==> src/rtl/vga_capture_rx.sv <==
// vga_capture_rx: receive side of the VGA pixel interface.
// Samples sync + 4:4:4 RGB on each pixel tick, recovers beam position from
// sync falling edges, qualifies timing with a SEARCH/MEASURE/LOCKED machine
// and re-emits active pixels with their coordinates.
// Optional build macro VGA_CAPTURE_CHECKSUM_EN adds a per-frame pixel sum
// (frameSum/frameSumValid).
module vga_capture_rx #(
  parameter int H_DISPLAY   = 640,
  parameter int H_BACK      = 48,
  parameter int H_SYNC      = 96,
  parameter int H_TOTAL     = 800,
  parameter int V_DISPLAY   = 480,
  parameter int V_BACK      = 33,
  parameter int V_SYNC      = 2,
  parameter int V_TOTAL     = 525,
  parameter int LOCK_FRAMES = 2    // 1..15, held in a 4-bit counter
) (
  input  logic        clock,
  input  logic        reset,
  input  logic        pTick,
  input  logic        hSync,
  input  logic        vSync,
  input  logic [3:0]  vgaRed,
  input  logic [3:0]  vgaGreen,
  input  logic [3:0]  vgaBlue,
  output logic [9:0]  pixelX,
  output logic [9:0]  pixelY,
  output logic        videoON,
  output logic        pixelValid,
  output logic [11:0] pixelRGB,
  output logic        frameStart,
  output logic        locked,
  output logic        timingError
`ifdef VGA_CAPTURE_CHECKSUM_EN
  ,
  output logic [15:0] frameSum,
  output logic        frameSumValid
`endif
);

  // Active window bounds and check targets, as 10-bit counter values.
  localparam logic [9:0] H_A0    = 10'(H_SYNC + H_BACK);
  localparam logic [9:0] H_A1    = 10'(H_SYNC + H_BACK + H_DISPLAY);
  localparam logic [9:0] V_A0    = 10'(V_SYNC + V_BACK);
  localparam logic [9:0] V_A1    = 10'(V_SYNC + V_BACK + V_DISPLAY);
  localparam logic [9:0] H_LAST  = 10'(H_TOTAL - 1);
  localparam logic [9:0] V_LAST  = 10'(V_TOTAL - 1);
  localparam logic [9:0] CNT_MAX = 10'h3FF;
  localparam logic [3:0] LOCK_N  = 4'(LOCK_FRAMES);

  typedef enum logic [1:0] {
    SEARCH  = 2'd0,
    MEASURE = 2'd1,
    LOCKED  = 2'd2
  } state_t;

  // sample stage
  logic        s_hs, s_vs, p_hs, p_vs;
  logic [11:0] s_rgb;
  // beam position of the previously processed sample
  logic [9:0]  h_cnt, v_cnt;
  logic [9:0]  h_next, v_next;
  logic        h_fall, v_fall;
  logic        line_ok, frame_ok, line_bad;
  logic        active, valid_now;
  // lock machine
  state_t      state, state_nx;
  logic [3:0]  good, good_nx;
  logic        armed, armed_nx;
  logic        err_set;

  // Sample stage: register the pins each tick, keep the prior sync level.
  always_ff @(posedge clock or negedge reset) begin
    if (!reset) begin
      s_hs  <= 1'b0;
      s_vs  <= 1'b0;
      p_hs  <= 1'b0;
      p_vs  <= 1'b0;
      s_rgb <= '0;
    end else if (pTick) begin
      p_hs  <= s_hs;
      p_vs  <= s_vs;
      s_hs  <= hSync;
      s_vs  <= vSync;
      s_rgb <= {vgaRed, vgaGreen, vgaBlue};
    end
  end

  assign h_fall = p_hs & ~s_hs;
  assign v_fall = p_vs & ~s_vs;

  // Position of the sample being processed. Both counters saturate so a
  // dead sync line can never alias back into the active window.
  always_comb begin
    h_next = h_fall ? '0 : ((h_cnt == CNT_MAX) ? h_cnt : h_cnt + 10'd1);
    v_next = v_cnt;
    if (v_fall)
      v_next = '0;
    else if (h_fall && (v_cnt != CNT_MAX))
      v_next = v_cnt + 10'd1;
  end

  assign active    = (h_next >= H_A0) && (h_next < H_A1) &&
                     (v_next >= V_A0) && (v_next < V_A1);
  assign valid_now = pTick && active && (state == LOCKED);

  // Completed line/frame lengths are judged from the count before reset-to-0.
  assign line_ok  = (h_cnt == H_LAST);
  assign frame_ok = (v_cnt == V_LAST);
  assign line_bad = h_fall && armed && !line_ok;

  // Beam counters advance once per tick.
  always_ff @(posedge clock or negedge reset) begin
    if (!reset) begin
      h_cnt <= '0;
      v_cnt <= '0;
    end else if (pTick) begin
      h_cnt <= h_next;
      v_cnt <= v_next;
    end
  end

  // Lock machine state registers.
  always_ff @(posedge clock or negedge reset) begin
    if (!reset) begin
      state <= SEARCH;
      good  <= '0;
      armed <= 1'b0;
    end else begin
      state <= state_nx;
      good  <= good_nx;
      armed <= armed_nx;
    end
  end

  // Lock machine next state. The line check is disarmed in SEARCH so the
  // first line edge after acquiring vSync (possibly a partial line) is exempt.
  always_comb begin
    state_nx = state;
    good_nx  = good;
    armed_nx = armed;
    err_set  = 1'b0;
    if (pTick) begin
      case (state)
        SEARCH: begin
          armed_nx = 1'b0;
          if (v_fall) begin
            state_nx = MEASURE;
            good_nx  = '0;
          end
        end
        MEASURE: begin
          if (h_fall) armed_nx = 1'b1;
          if (line_bad) begin
            state_nx = SEARCH;
          end else if (v_fall) begin
            if (frame_ok) begin
              good_nx = good + 4'd1;
              if (good + 4'd1 == LOCK_N) state_nx = LOCKED;
            end else begin
              good_nx = '0;
            end
          end
        end
        LOCKED: begin
          if (h_fall) armed_nx = 1'b1;
          if (line_bad || (v_fall && !frame_ok) || (h_next == CNT_MAX)) begin
            err_set  = 1'b1;
            state_nx = SEARCH;
          end
        end
        default: state_nx = SEARCH;
      endcase
    end
  end

  assign locked = (state == LOCKED);

  // Output register: one tick behind the sample stage; strobes last one clock.
  always_ff @(posedge clock or negedge reset) begin
    if (!reset) begin
      pixelX      <= '0;
      pixelY      <= '0;
      videoON     <= 1'b0;
      pixelValid  <= 1'b0;
      pixelRGB    <= '0;
      frameStart  <= 1'b0;
      timingError <= 1'b0;
    end else begin
      pixelValid <= 1'b0;
      frameStart <= 1'b0;
      if (pTick) begin
        videoON    <= active;
        pixelX     <= active ? h_next - H_A0 : '0;
        pixelY     <= active ? v_next - V_A0 : '0;
        pixelValid <= valid_now;
        frameStart <= v_fall;
        if (active) pixelRGB <= s_rgb;
        if (err_set) timingError <= 1'b1;
      end
    end
  end

`ifdef VGA_CAPTURE_CHECKSUM_EN
  logic [15:0] acc;

  // Frame checksum: sum of emitted pixels, handed off at each locked vSync edge.
  always_ff @(posedge clock or negedge reset) begin
    if (!reset) begin
      acc           <= '0;
      frameSum      <= '0;
      frameSumValid <= 1'b0;
    end else begin
      frameSumValid <= 1'b0;
      if (pTick && v_fall && (state == LOCKED)) begin
        frameSum      <= acc;
        frameSumValid <= 1'b1;
        acc           <= valid_now ? 16'(s_rgb) : '0;
      end else if (valid_now) begin
        acc <= acc + 16'(s_rgb);
      end
    end
  end
`endif

endmodule
==> config.mk <==
export PLATFORM = ihp-sg13g2
export DESIGN_NAME = vga_capture_rx
export DESIGN_NICKNAME = d
export VERILOG_FILES = /design/src/rtl/vga_capture_rx.sv
export SDC_FILE = /design/constraint.sdc
export NUM_CORES = 1
export LEC_CHECK = 0
export BUFFER_PORTS_ARGS = -buffer_cell sg13g2_buf_4
export CAP_MARGIN = 20
export CORE_AREA = 25 25 145 148
export CTS_BUF_LIST = sg13g2_buf_2 sg13g2_buf_4 sg13g2_buf_8
export CTS_CLUSTER_DIAMETER = 60
export DETAILED_ROUTE_END_ITERATION = 12
export DIE_AREA = 0 0 170 173
export HOLD_SLACK_MARGIN = 0.03
export PLACE_DENSITY = 0.79
export SYNTH_ARGS = -nofsm -noshare
export SYNTH_HDL_FRONTEND = slang
export SYNTH_SLANG_ARGS = --single-unit
==> constraint.sdc <==
create_clock -name clock -period 1.99 [get_ports clock]
set_clock_uncertainty 0.1 [all_clocks]
set_input_delay 0.199 -clock clock [delete_from_list [all_inputs] [get_ports clock]]
set_output_delay 0.199 -clock clock [all_outputs]
set_load 0.1 [all_outputs]
* Yosys cells after proc, flatten, opt, wreduce, memory -nomap -nowiden
Cells that the tools add are included.
Widths: inputs -> output; s select.
** Storage, ports and cells
- Bits in registers :: 79
- Bits of input ports :: 17
- Logic and storage cells :: 93
** Cells by class
- $add $sub $neg :: 5
- $lt $le $gt $ge :: 4
- Equal/unequal tests :: 16
- Multiplexer cells :: 25
- Bitwise logic cells :: 4
- Reduce and logical (&&, ||, !) cells :: 22
** Operator list (count)
- $mux 10 :: 6
- $eq 10x10->1 const B :: 4
- $add 10x1->10 const B :: 2
- $lt 10x10->1 const B :: 2
- $mux 4 :: 4
- $mux 2 :: 6
- $ge 10x6->1 const B :: 1
- $ge 10x8->1 const B :: 1
- $ne 10x10->1 const B :: 1
- $sub 10x6->10 const B :: 1
- $sub 10x8->10 const B :: 1
- $logic_and 1x1->1 :: 9
- $ne 3x3->1 const B :: 3
- $pmux 4 s2 :: 1
- $mux 1 :: 6
- $ne 2x2->1 const B :: 3
- $pmux 2 s3 :: 1
- $reduce_and 6->1 :: 1
- $reduce_and 5->1 :: 1
- $add 4x1->4 const B :: 1
- $eq 4x2->1 const B :: 1
- $ne 2x1->1 const B :: 2
- $reduce_and 2->1 :: 2
- $reduce_bool 2->1 :: 2
- other kinds (10) :: 14

* Depth between registers and ports, before layout
Gate-level depths: netlist of the first run.
- Depth after elaboration :: 11
- Mapped depth :: 13
- Gate-level depth less buffers :: 8

* Least setup slack after synthesis of the first run
Ideal clock, no wire load.
- Path type :: flip-flop to flip-flop
- From :: register v_cnt[7]
- To :: register pixelRGB[10]
- Library setup time :: 126 ps
- Arrival :: 1651 ps
- Required time :: 1764 ps
- Setup slack :: 113 ps
- Stages on the path, launching flop included :: 14
- Clock period less this slack :: 1877 ps
- Path through :: dfrbpq_1 buf_4 and4_1 buf_4 nand4_1 a221oi_1 buf_1 o21ai_1 nand4_1 nand3b_1 buf_4 nor2_2 buf_8 mux2_1
** Between the ends
- Longest elaborated chain between the ends :: 8
- Elaborated cells on any way between the ends :: 10
** RTL lines
- start, declared :: RTL line 61 : logic [9:0] h_cnt, v_cnt;
- start signal, assigned :: RTL line 119 : v_cnt <= v_next;
- parallel branches: the longest is 2 deep, another holds $add 10x1->10
- $mux 10 (*) :: RTL line 99 : else if (h_fall && (v_cnt != CNT_MAX))
- $mux 10 (*) :: RTL line 97 : if (v_fall)
- $ge 10x6->1 :: RTL line 104 : (v_next >= V_A0) && (v_next < V_A1);
- $logic_and 1x1->1 :: RTL line 103 : assign active = (h_next >= H_A0) && (h_next < H_A1) &&
- $logic_and 1x1->1 (*) :: RTL line 104
- $reduce_and 2->1 (no source line) (*)
- end signal, assigned :: RTL line 198 : if (active) pixelRGB <= s_rgb;
- end, declared :: RTL line 30 : output logic [11:0] pixelRGB,
Mark *: on every way between the ends.
A chain may end at the register's enable or synchronous reset.

* Final worst setup path of the first run
- From :: register v_cnt[1]
- To :: register pixelY[5]
** Between the ends
- Longest elaborated chain between the ends :: 8
- Elaborated cells on any way between the ends :: 11
** RTL lines
- parallel branches: the longest is 2 deep, another holds $add 10x1->10
- $mux 10 (*) :: RTL line 99
- $mux 10 (*) :: RTL line 97
- $ge 10x6->1 :: RTL line 104
- $logic_and 1x1->1 :: RTL line 103
- $logic_and 1x1->1 :: RTL line 104
- $mux 10 (*) :: RTL line 195 : pixelY <= active ? v_next - V_A0 : '0;
- end signal, assigned :: RTL line 195
- end, declared :: RTL line 27 : output logic [9:0] pixelY,
Marked as above.

==> results of run 1 <==
[synth_stat cells (2+ instances only)]
cell / count / share of area [%]
xnor2_1: 7 / 1.3
mux2_1: 34 / 8.1
and4_1: 4 / 0.76
or2_1: 5 / 0.60
and2_1: 9 / 1.1
nand3_1: 16 / 1.9
nand4_1: 11 / 1.6
dfrbpq_1: 78 / 50
and3_1: 5 / 0.84
nor4_2: 3 / 0.86
buf_1: 29 / 2.8
inv_1: 15 / 1.1
a21o_1: 15 / 2.5
nand2b_1: 7 / 0.84
a21oi_2: 2 / 0.38
buf_4: 7 / 1.3
nand3b_1: 4 / 0.67
a22oi_1: 8 / 1.1
nor2_1: 22 / 2.1
nand2_1: 50 / 4.8
or3_1: 2 / 0.33
nor2b_1: 9 / 1.1
nor3_1: 17 / 2.0
nor4_1: 2 / 0.29
a21oi_1: 21 / 2.5
a221oi_1: 4 / 0.76
or4_1: 2 / 0.38
buf_8: 4 / 1.2
o21ai_1: 48 / 5.7
[cells by family after synthesis]
group                     after synthesis
other                                   1
DFF                                    78
xor gates and xnor gates                8
buffers and inverters                  56
muxes                                  34
AOI/OAI and AO/OA                      98
and+or+nand+nor                       170
[cell type report]
| cell class | count | area share [%] |
|---|---|---|
| flip-flops and latches | 78 | 41.7 |
| multi-input cells | 310 | 36.0 |
| repair buffers | 137 | 16.9 |
| clock buffers | 17 | 4.28 |
| inverters | 15 | 0.891 |
| clock inverters | 2 | 0.119 |
| tie cells | 1 | 0.0792 |
[what timing repair did]
item                                    in CTS  in global routing
endpoints found under the setup margin       0                 28
endpoints found under the hold margin       15                  0
setup buffers                                0                  5
hold buffers                                15                  0
gates resized for setup                      0                 11
[per-layer routing]
metal / global-route usage (%) / vias up
Metal3: 9.80 / 92
Metal4: 0.105 / 0
Metal2: 17.9 / 1671
Metal1: - / 1837
Metal5: 0 / -
[sequential cells by signal, summed over array words and instances (netlist names)]
| name | cells |
|---|---|
| pixelY | 9 |
| s_hs | 1 |
| pixelX | 10 |
| s_rgb | 12 |
| videoON | 1 |
| timingError | 1 |
| armed | 1 |
| h_cnt | 10 |
| v_cnt | 10 |
| s_vs | 1 |
| p_vs | 1 |
| state | 2 |
| good | 4 |
| pixelValid | 1 |
| frameStart | 1 |
| p_hs | 1 |
| pixelRGB | 12 |
[path summary, 6_finish.rpt]
path	depth (start not counted)	slack, ns	from	end
max in group asynchronous	3	1.32	reset	pixelRGB[3]
min	2	0.14	reset	s_hs
min in group clock	2	0.19	armed	armed
max reg2reg	12	0.12	v_cnt[1]	pixelY[5]
max	12	0.12	v_cnt[1]	pixelY[5]
min reg2reg	2	0.19	armed	armed
[placed cells by master, fill, tap and decap left out, types with 2 or more instances in the layout]
master / n
nor2b_1: 8
a21oi_2: 2
and4_1: 4
nand4_1: 11
nand3_1: 16
inv_1: 17
nand2b_1: 7
or2_1: 5
a21o_1: 15
buf_2: 4
xnor2_1: 7
mux2_1: 34
nand3b_1: 4
nor3_2: 2
buf_1: 62
dlygate4sd3_1: 15
nor3_1: 16
nand2_1: 50
o21ai_1: 48
nor2_1: 22
buf_4: 57
and2_1: 8
a22oi_1: 8
buf_8: 16
and3_1: 5
nor4_2: 4
or4_1: 2
or3_1: 2
dfrbpq_1: 77
a221oi_1: 4
a21oi_1: 21
[power breakdown]
part / internal (mW) / switching [mW]
combinational: 0.366 / 0.723
sequential: 2.43 / 0.108
clock: 0.609 / 0.393
[worst max-delay path, stage by stage (launching register included)]
cell and delay [ns]:
dfrbpq_2 0.21, and2_2 0.14, and3_1 0.14, a221oi_1 0.08, buf_2 0.12, buf_1 0.09
nor4_2 0.18, a21oi_2 0.09, nand3b_1 0.15, buf_4 0.13, buf_2 0.10, nor4_2 0.14
a21o_1 0.09
[metrics by stage]
| stage | setup TNS [ns] | setup WS (ns) | std cells | hold slack, ns |
|---|---|---|---|---|
| finish | 0 | 0.119 | 560 | 0.145 |
| CTS | 0 | 0.0272 | 555 | 0.147 |
| global route | -0.0703 | -0.0256 | 560 | 0.118 |
| floorplan | 0 | 0.113 | 445 | 0.167 |
| detailed placement | 0 | 0.0349 | 521 | 0.185 |
| global placement | 0 | 0.117 | 521 | 0.184 |
==> results.toml, run 1 <==
[outcome]
outcome = "complete, but fails checks"
violations = "max-fanout violations"

[route]
drt_first_pass_iters = 4
post_drt_wl_per_cell_um = 25.5
routed.top_layer = "Metal4"
metal4WireLength_um = 447
drt_iter0_drc = 282
drc_errors = 0
vias = 3600
antenna_left = 0
wl_metal2_um = 8050
via_per_inst = 6.43
routed_wl_um = 14300
wl_metal3_um = 5780

[global_routing]
first_global_vias = 3610
overflow = 0
track_usage_pct = 6.74
antenna_found_initial = 0
grt_start_max_net_pins = 17
grt_pass1_wl_um = 23100

[cells_and_area]
fin_nets = 577
register_area_um2 = 3820
final_cell_area_um2 = 9160
syn2layout_area_growth_pct = 20.5
fin_util_pct = 63.4
fillers = 703
layout-drive-gt1-share_pct = 15.9
diodes = 0
multi_input_comb_area_um2 = 3300

[clock_tree]
cts_buffers = 17
root_buffer = "buf_4"
cts_sinks = 78
path_clk_slew_ns = 0.03
clockBufferDepth = 2
cts_tree = "done"
htreeDepth = 4
clock_latency_ns = 0.34

[timing]
fmax_mhz = 535
timing.final.crit_share_pct = 94.0
min_period_ns = 1.87
rsz0062_at_grt = "yes"
setup_viol = 0
slew_headroom_pct = 89.3
maxSlewViolCount = 0
worstMarginPinSlew_ns = 0.268
drv_fanout = 1
hold_violations = 0

[floorplanning]
ios = 54
core_area_um2 = 14500
die_y_um = 173
fp.dieArea_um2 = 29400
tapCellCount = 0
rows = 32
die_w_um = 170
start_util_pct = 52.6

[synth]
yosys_warnings = 1
synth_comb_area_leader = "simple AND/OR/NAND/NOR gates"
synth.avg_cell_area_um2 = 17.1
synthMuxAreaShare_pct = 8.11
syn_inst = 445
synth_compound_area_share_pct = 13.0
synthesis.area_um2 = 7600
syn_nets = 462
synthXorXnorAreaFrac_pct = 1.53
synth-simple-area-share_pct = 20.4
ys_types = 34
seq_area_frac_synth_pct = 50.3
ys_ff_latch = 78
synth_flop_cell = "dfrbpq_1"

[worst_setup_path]
crit_fanout = 8
arrival_ns = 1.99
end_kind = "flop"
start_kind = "flop"
crit_type = "flop to flop"
required_ns = 2.11

[power_and_ir_drop]
finalPower_mw = 4.62
power.density_nw_per_um2 = 505
p_leak_nw = 396
peakVddDrop_uv = 4600

[run]
maxCapViolCount = 0

[hold_path]
hold_path.class = "input pin to asynchronous set/reset pin"

[place]
dpl_cell_area_um2 = 8420
gp_congestion = 0.523
dp_hpwl_um = 11100
place.port_buffers = 52
Note: power is estimated with default switching activity, not from simulation.
==> inputs of run 2 (changes only) <==
==> constraint.sdc (replaced) <==
create_clock -name clock -period 1.99 [get_ports clock]
set_clock_uncertainty 0.1 [all_clocks]
set_input_delay 0.2985 -clock clock [delete_from_list [all_inputs] [get_ports clock]]
set_output_delay 0.2985 -clock clock [all_outputs]
set_load 0.1 [all_outputs]
==> results.toml, run 2 (synthesis gave the netlist of run 1 again) <==
[floorplanning]
tapCellCount = 0
core_area_um2 = 14500
fp.dieArea_um2 = 29400
die_w_um = 170
rows = 32
die_y_um = 173
ios = 54
start_util_pct = 52.6

[cells_and_area]
syn2layout_area_growth_pct = 19.3
register_area_um2 = 3820
reg_top3 = "pixelRGB: 12 flops, s_rgb: 12 flops"
layout-drive-gt1-share_pct = 16.4
multi_input_comb_area_um2 = 3310
final_cell_mix = "dfrbpq_1 (76), buf_1 (62), buf_4 (54), nand2_1 (49), o21ai_1 (48)"
fin_nets = 571
finalNonFillerCells = 554
diodes = 0
layout_commonest_cell = "dfrbpq_1"
final_cell_area_um2 = 9070
fillers = 703

[clock_tree]
cts_buffers = 17
path_clk_slew_ns = 0.03
clockBufferDepth = 2
cts_tree = "done"
htreeDepth = 4
cts_sinks = 78
root_buffer = "buf_4"
clock_latency_ns = 0.33

[timing]
min_period_ns = 1.88
maxSlewViolCount = 0
fmax_mhz = 531
timing.final.crit_share_pct = 94.6
final.setup.worst_slack_ns = 0.107
drv_fanout = 1
hold_violations = 0
worstMarginPinSlew_ns = 0.260
slew_headroom_pct = 89.6
setup_viol = 0

[place]
place_ws_ns = 0.0561
dpl.cell_count = 519
dpl_cell_area_um2 = 8410
dp_hpwl_um = 11400
gp_congestion = 0.528
place.port_buffers = 52

[route]
post_drt_wl_per_cell_um = 26.6
drt_iter0_drc = 336
metal4WireLength_um = 633
drc_errors = 0
wl_metal3_um = 5810
antenna_left = 0
wl_metal2_um = 8240
drt_first_pass_iters = 4
via_per_inst = 6.54
routed_wl_um = 14700
vias = 3625

[worst_setup_path]
required_ns = 2.11
arrival_ns = 2.00
start_kind = "flop"
end_kind = "flop"
crit_type = "flop to flop"
crit_fanout = 8

[global_routing]
grt_start_max_net_pins = 17
overflow = 0
track_usage_pct = 6.70
antenna_found_initial = 0
grt_pass1_wl_um = 22900
first_global_vias = 3526

[outcome]
violations = "max-fanout violations"
outcome = "complete, but fails checks"

[power_and_ir_drop]
power.density_nw_per_um2 = 511
peakVddDrop_uv = 10400
p_leak_nw = 401

[run]
maxCapViolCount = 0

[hold_path]
hold_path.class = "input pin to flop"
==> run 2: changes by cell type in the layout (fill, tap and decap cells not counted), sizes merged <==
cell	before	now
buf	139	137
dlygate4sd3	15	11
==> run 2: repair_timing <==
action                                 CTS  global route
setup endpoints to repair                0            22
gates resized for setup                  0            13
setup buffers                            0             5
hold buffers                             1            10
endpoints found under the hold margin    1            10
==> run 2: worst max-delay path: stages, from the launching register on <==
cell and delay [ns]:
dfrbpq_1 0.21, nand3b_1 0.11, buf_2 0.13, nor3_2 0.17, a221oi_1 0.16, nor4_2 0.15, a21oi_2 0.09, nand3b_1 0.15
nor2_2 0.12, buf_2 0.18, mux2_1 0.19
==> run 2: final cells by class <==
| class | instances | share of cell area (%) |
|---|---|---|
| inverters | 15 | 0.900 |
| clock inverters | 2 | 0.120 |
| tie cells | 1 | 0.0800 |
| multi-input cells | 310 | 36.5 |
| repair buffers | 131 | 15.9 |
| clock buffers | 17 | 4.32 |
| flip-flops and latches | 78 | 42.2 |
==> run 2: routing by layer <==
metal | share of wire (%) | vias to the layer above | GRT usage (%)
Metal1 | - | 1827 | -
Metal2 | 56 | 1660 | 18.1
Metal3 | 39 | 130 | 9.50
Metal4 | 4.3 | 8 | 0.120
Metal5 | 0.22 | - | 0
==> run 2: through the flow <==
| stage | hold WS [ns] | TNS (ns) | power [mW] | utilization [%] |
|---|---|---|---|---|
| 2_1_floorplan | 0.167 | 0 | 3.32 | - |
| 3_3_place_gp | 0.185 | 0 | 3.60 | 58.1 |
| 3_5_place_dp | 0.187 | 0 | 3.63 | 58.1 |
| 4_1_cts | 0.0429 | 0 | 4.64 | 61.0 |
| 5_1_grt | 0.0329 | -0.0344 | 4.81 | 62.7 |
| 6_report | 0.0554 | 0 | 4.64 | 62.7 |
==> run 2: worst paths after layout <==
| kind | cells past startpoint | end | from | slack [ns] |
|---|---|---|---|---|
| max | 10 | pixelRGB[6] | s_hs | 0.11 |
| min | 2 | s_hs | hSync | 0.06 |
| max reg2reg | 10 | pixelRGB[6] | s_hs | 0.11 |
| min reg2reg | 2 | pixelX[9] | pixelX[9] | 0.19 |
| max in group asynchronous | 3 | pixelX[4] | reset | 1.18 |
| min in group asynchronous | 1 | p_vs | reset | 0.07 |
==> run 2: power breakdown <==
group | switching (mW) | total [mW] | internal [mW]
Sequential | 0.113 | 2.54 | 2.42
Combinational | 0.730 | 1.09 | 0.358
Clock | 0.403 | 1.01 | 0.609
==> inputs of run 3 (changes only) <==
--- a/config.mk
+++ b/config.mk
@@ -7,13 +7,15 @@
 export LEC_CHECK = 0
 export BUFFER_PORTS_ARGS = -buffer_cell sg13g2_buf_4
 export CAP_MARGIN = 20
-export CORE_AREA = 25 25 145 148
+export CELL_PAD_IN_SITES_DETAIL_PLACEMENT = 1
+export CELL_PAD_IN_SITES_GLOBAL_PLACEMENT = 2
+export CORE_AREA = 25 25 172 175
 export CTS_BUF_LIST = sg13g2_buf_2 sg13g2_buf_4 sg13g2_buf_8
 export CTS_CLUSTER_DIAMETER = 60
 export DETAILED_ROUTE_END_ITERATION = 12
-export DIE_AREA = 0 0 170 173
+export DIE_AREA = 0 0 197 200
 export HOLD_SLACK_MARGIN = 0.03
-export PLACE_DENSITY = 0.79
+export PLACE_DENSITY_LB_ADDON = 0.1
 export SYNTH_ARGS = -nofsm -noshare
 export SYNTH_HDL_FRONTEND = slang
 export SYNTH_SLANG_ARGS = --single-unit
==> results.toml, run 3 (synthesis gave the netlist of run 1 again) <==
[hold_path]
min_to = "s_vs"
hold_start = "vSync"
hold_depth = 3
hold_path.class = "input pin to flop"

[place]
dp_hpwl_um = 12600
place.port_buffers = 52
gp_congestion = 0.500

[worst_setup_path]
reg2reg_to = "pixelX[4]"
critical_path.max_stage_delay_ns = 0.21
start_kind = "flop"
critPathSlowestCell = "dfrbpq_1"
end_kind = "flop"
worstPathCellList = "nand3b_1 > buf_2 > nor3_2 > mux2_1 > a22oi_1 > nand4_1 > nand3b_1 > buf_4 > buf_2 > nor3_1 > a21o_1"
r2r_start = "s_hs"
r2r_setup_slack_ns = 0.15
crit_type = "flop to flop"
crit_fanout = 8
required_ns = 2.00
ff2ff_path_depth = 11
arrival_ns = 1.86

[timing]
maxSlewViolCount = 0
hold_violations = 0
rsz0062_at_grt = "no"
min_period_ns = 1.84
timing.final.crit_share_pct = 92.6
worstMarginPinSlew_ns = 0.280
drv_fanout = 1
fmax_mhz = 543
setup_viol = 0
setup_tns_ns = 0
slew_headroom_pct = 88.8

[route]
drc_errors = 0
routed_wl_um = 15800
post_drt_wl_per_cell_um = 28.9
vias = 3408
antenna_left = 0
drt_first_pass_iters = 4
drt_iter0_drc = 133
via_per_inst = 6.23

[floorplanning]
rows = 39
ios = 54
die_w_um = 197
tapCellCount = 0
core_area_um2 = 21600
fp.dieArea_um2 = 39400
die_y_um = 200
start_util_pct = 35.2

[global_routing]
grt_pass1_wl_um = 24800
metal4_usage_pct = 0
grt_start_max_net_pins = 17
busiest_layer = "Metal2"
grtUsagemetal2_pct = 13.9
track_usage_pct = 5.52
first_global_vias = 3739
antenna_found_initial = 0
use_metal3_pct = 8.74
overflow = 0

[clock_tree]
cts_buffers = 17
cts_tree = "done"
hold_buffers = 0
path_clk_slew_ns = 0.03
htreeDepth = 4
clock_latency_ns = 0.23
clockBufferDepth = 2
cts_sinks = 78
root_buffer = "buf_8"

[cells_and_area]
diodes = 0
layout-drive-gt1-share_pct = 15.7
register_area_um2 = 3820
syn2layout_area_growth_pct = 17.7
multi_input_comb_area_um2 = 3300
final_cell_mix = "dfrbpq_1 (78), buf_1 (65), buf_4 (53), nand2_1 (50), o21ai_1 (48)"
fin_nets = 564
layout_commonest_cell = "dfrbpq_1"
reg_top3 = "pixelRGB: 12 flops, s_rgb: 12 flops"
fillers = 1488

[power_and_ir_drop]
p_leak_nw = 794
finalPower_mw = 4.65
peakVddDrop_uv = 4000
power.density_nw_per_um2 = 519

[outcome]
outcome = "complete, but fails checks"
violations = "max-fanout violations"

[run]
maxCapViolCount = 0
run 3: cell types whose count changed in the layout (fill, tap and decap cells not counted), sizes merged:
cell | before | now
dlygate4sd3 | 11 | 0
buf | 137 | 141
run 3: cell type report:
class | count | area share [%]
clock buffer | 17 | 4.48
clock inverter | 2 | 0.122
inverter | 15 | 0.913
multi-input combinational | 310 | 36.9
sequential | 78 | 42.7
tie | 1 | 0.0811
timing repair buffer | 124 | 14.8
run 3: routing by layer:
metal   wire length [um]  share of wire, %
Metal5                 0                 0
Metal4                64              0.41
Metal3              6730                43
Metal2              9000                57
run 3: power by group:
group | internal, mW | switching, mW
Clock | 0.624 | 0.419
Sequential | 2.43 | 0.103
Combinational | 0.349 | 0.726
Total | 3.40 | 1.25
run 3: worst max-delay path by stage:
stage	cells after the start	slack, ns	to	startpoint
final	11	0.15	pixelX[4]	s_hs
after global routing	10	0.01	pixelX[4]	v_cnt[8]
after CTS	10	0.03	pixelY[5]	s_hs
after detailed placement	10	0.04	pixelY[5]	v_cnt[0]
after global placement	10	0.09	pixelY[5]	s_hs
after floorplan	13	0.11	pixelRGB[10]	v_cnt[7]
run 3: timing repair:
action                                 in CTS  in global routing
resized for setup                           0                  4
setup endpoints to repair                   0                  2
endpoints found under the hold margin       0                  0
setup buffers                               0                  3
run 3: stage by stage:
step / hold slack (ns) / area (um2) / cells / utilization, % / setup slack, ns
2_1_floorplan: 0.167 / 7600 / 445 / - / 0.113
3_3_place_gp: 0.182 / 8490 / 525 / 39.3 / 0.0872
4_1_cts: 0.122 / 8900 / 544 / 41.2 / 0.0258
5_1_grt: 0.125 / 8950 / 547 / 41.5 / 0.0118
3_5_place_dp: 0.185 / 8490 / 525 / 39.3 / 0.0374
6_report: 0.137 / 8950 / 547 / 41.5 / 0.147
run 3: critical path: cells and delay by family (launching register included):
kind,cells,cell delay (ns)
flip-flops,1,0.21
multiplexers,1,0.21
buffers and inverters,3,0.40
AND/OR/NAND/NOR,5,0.58
AO/OA/AOI/OAI,2,0.23
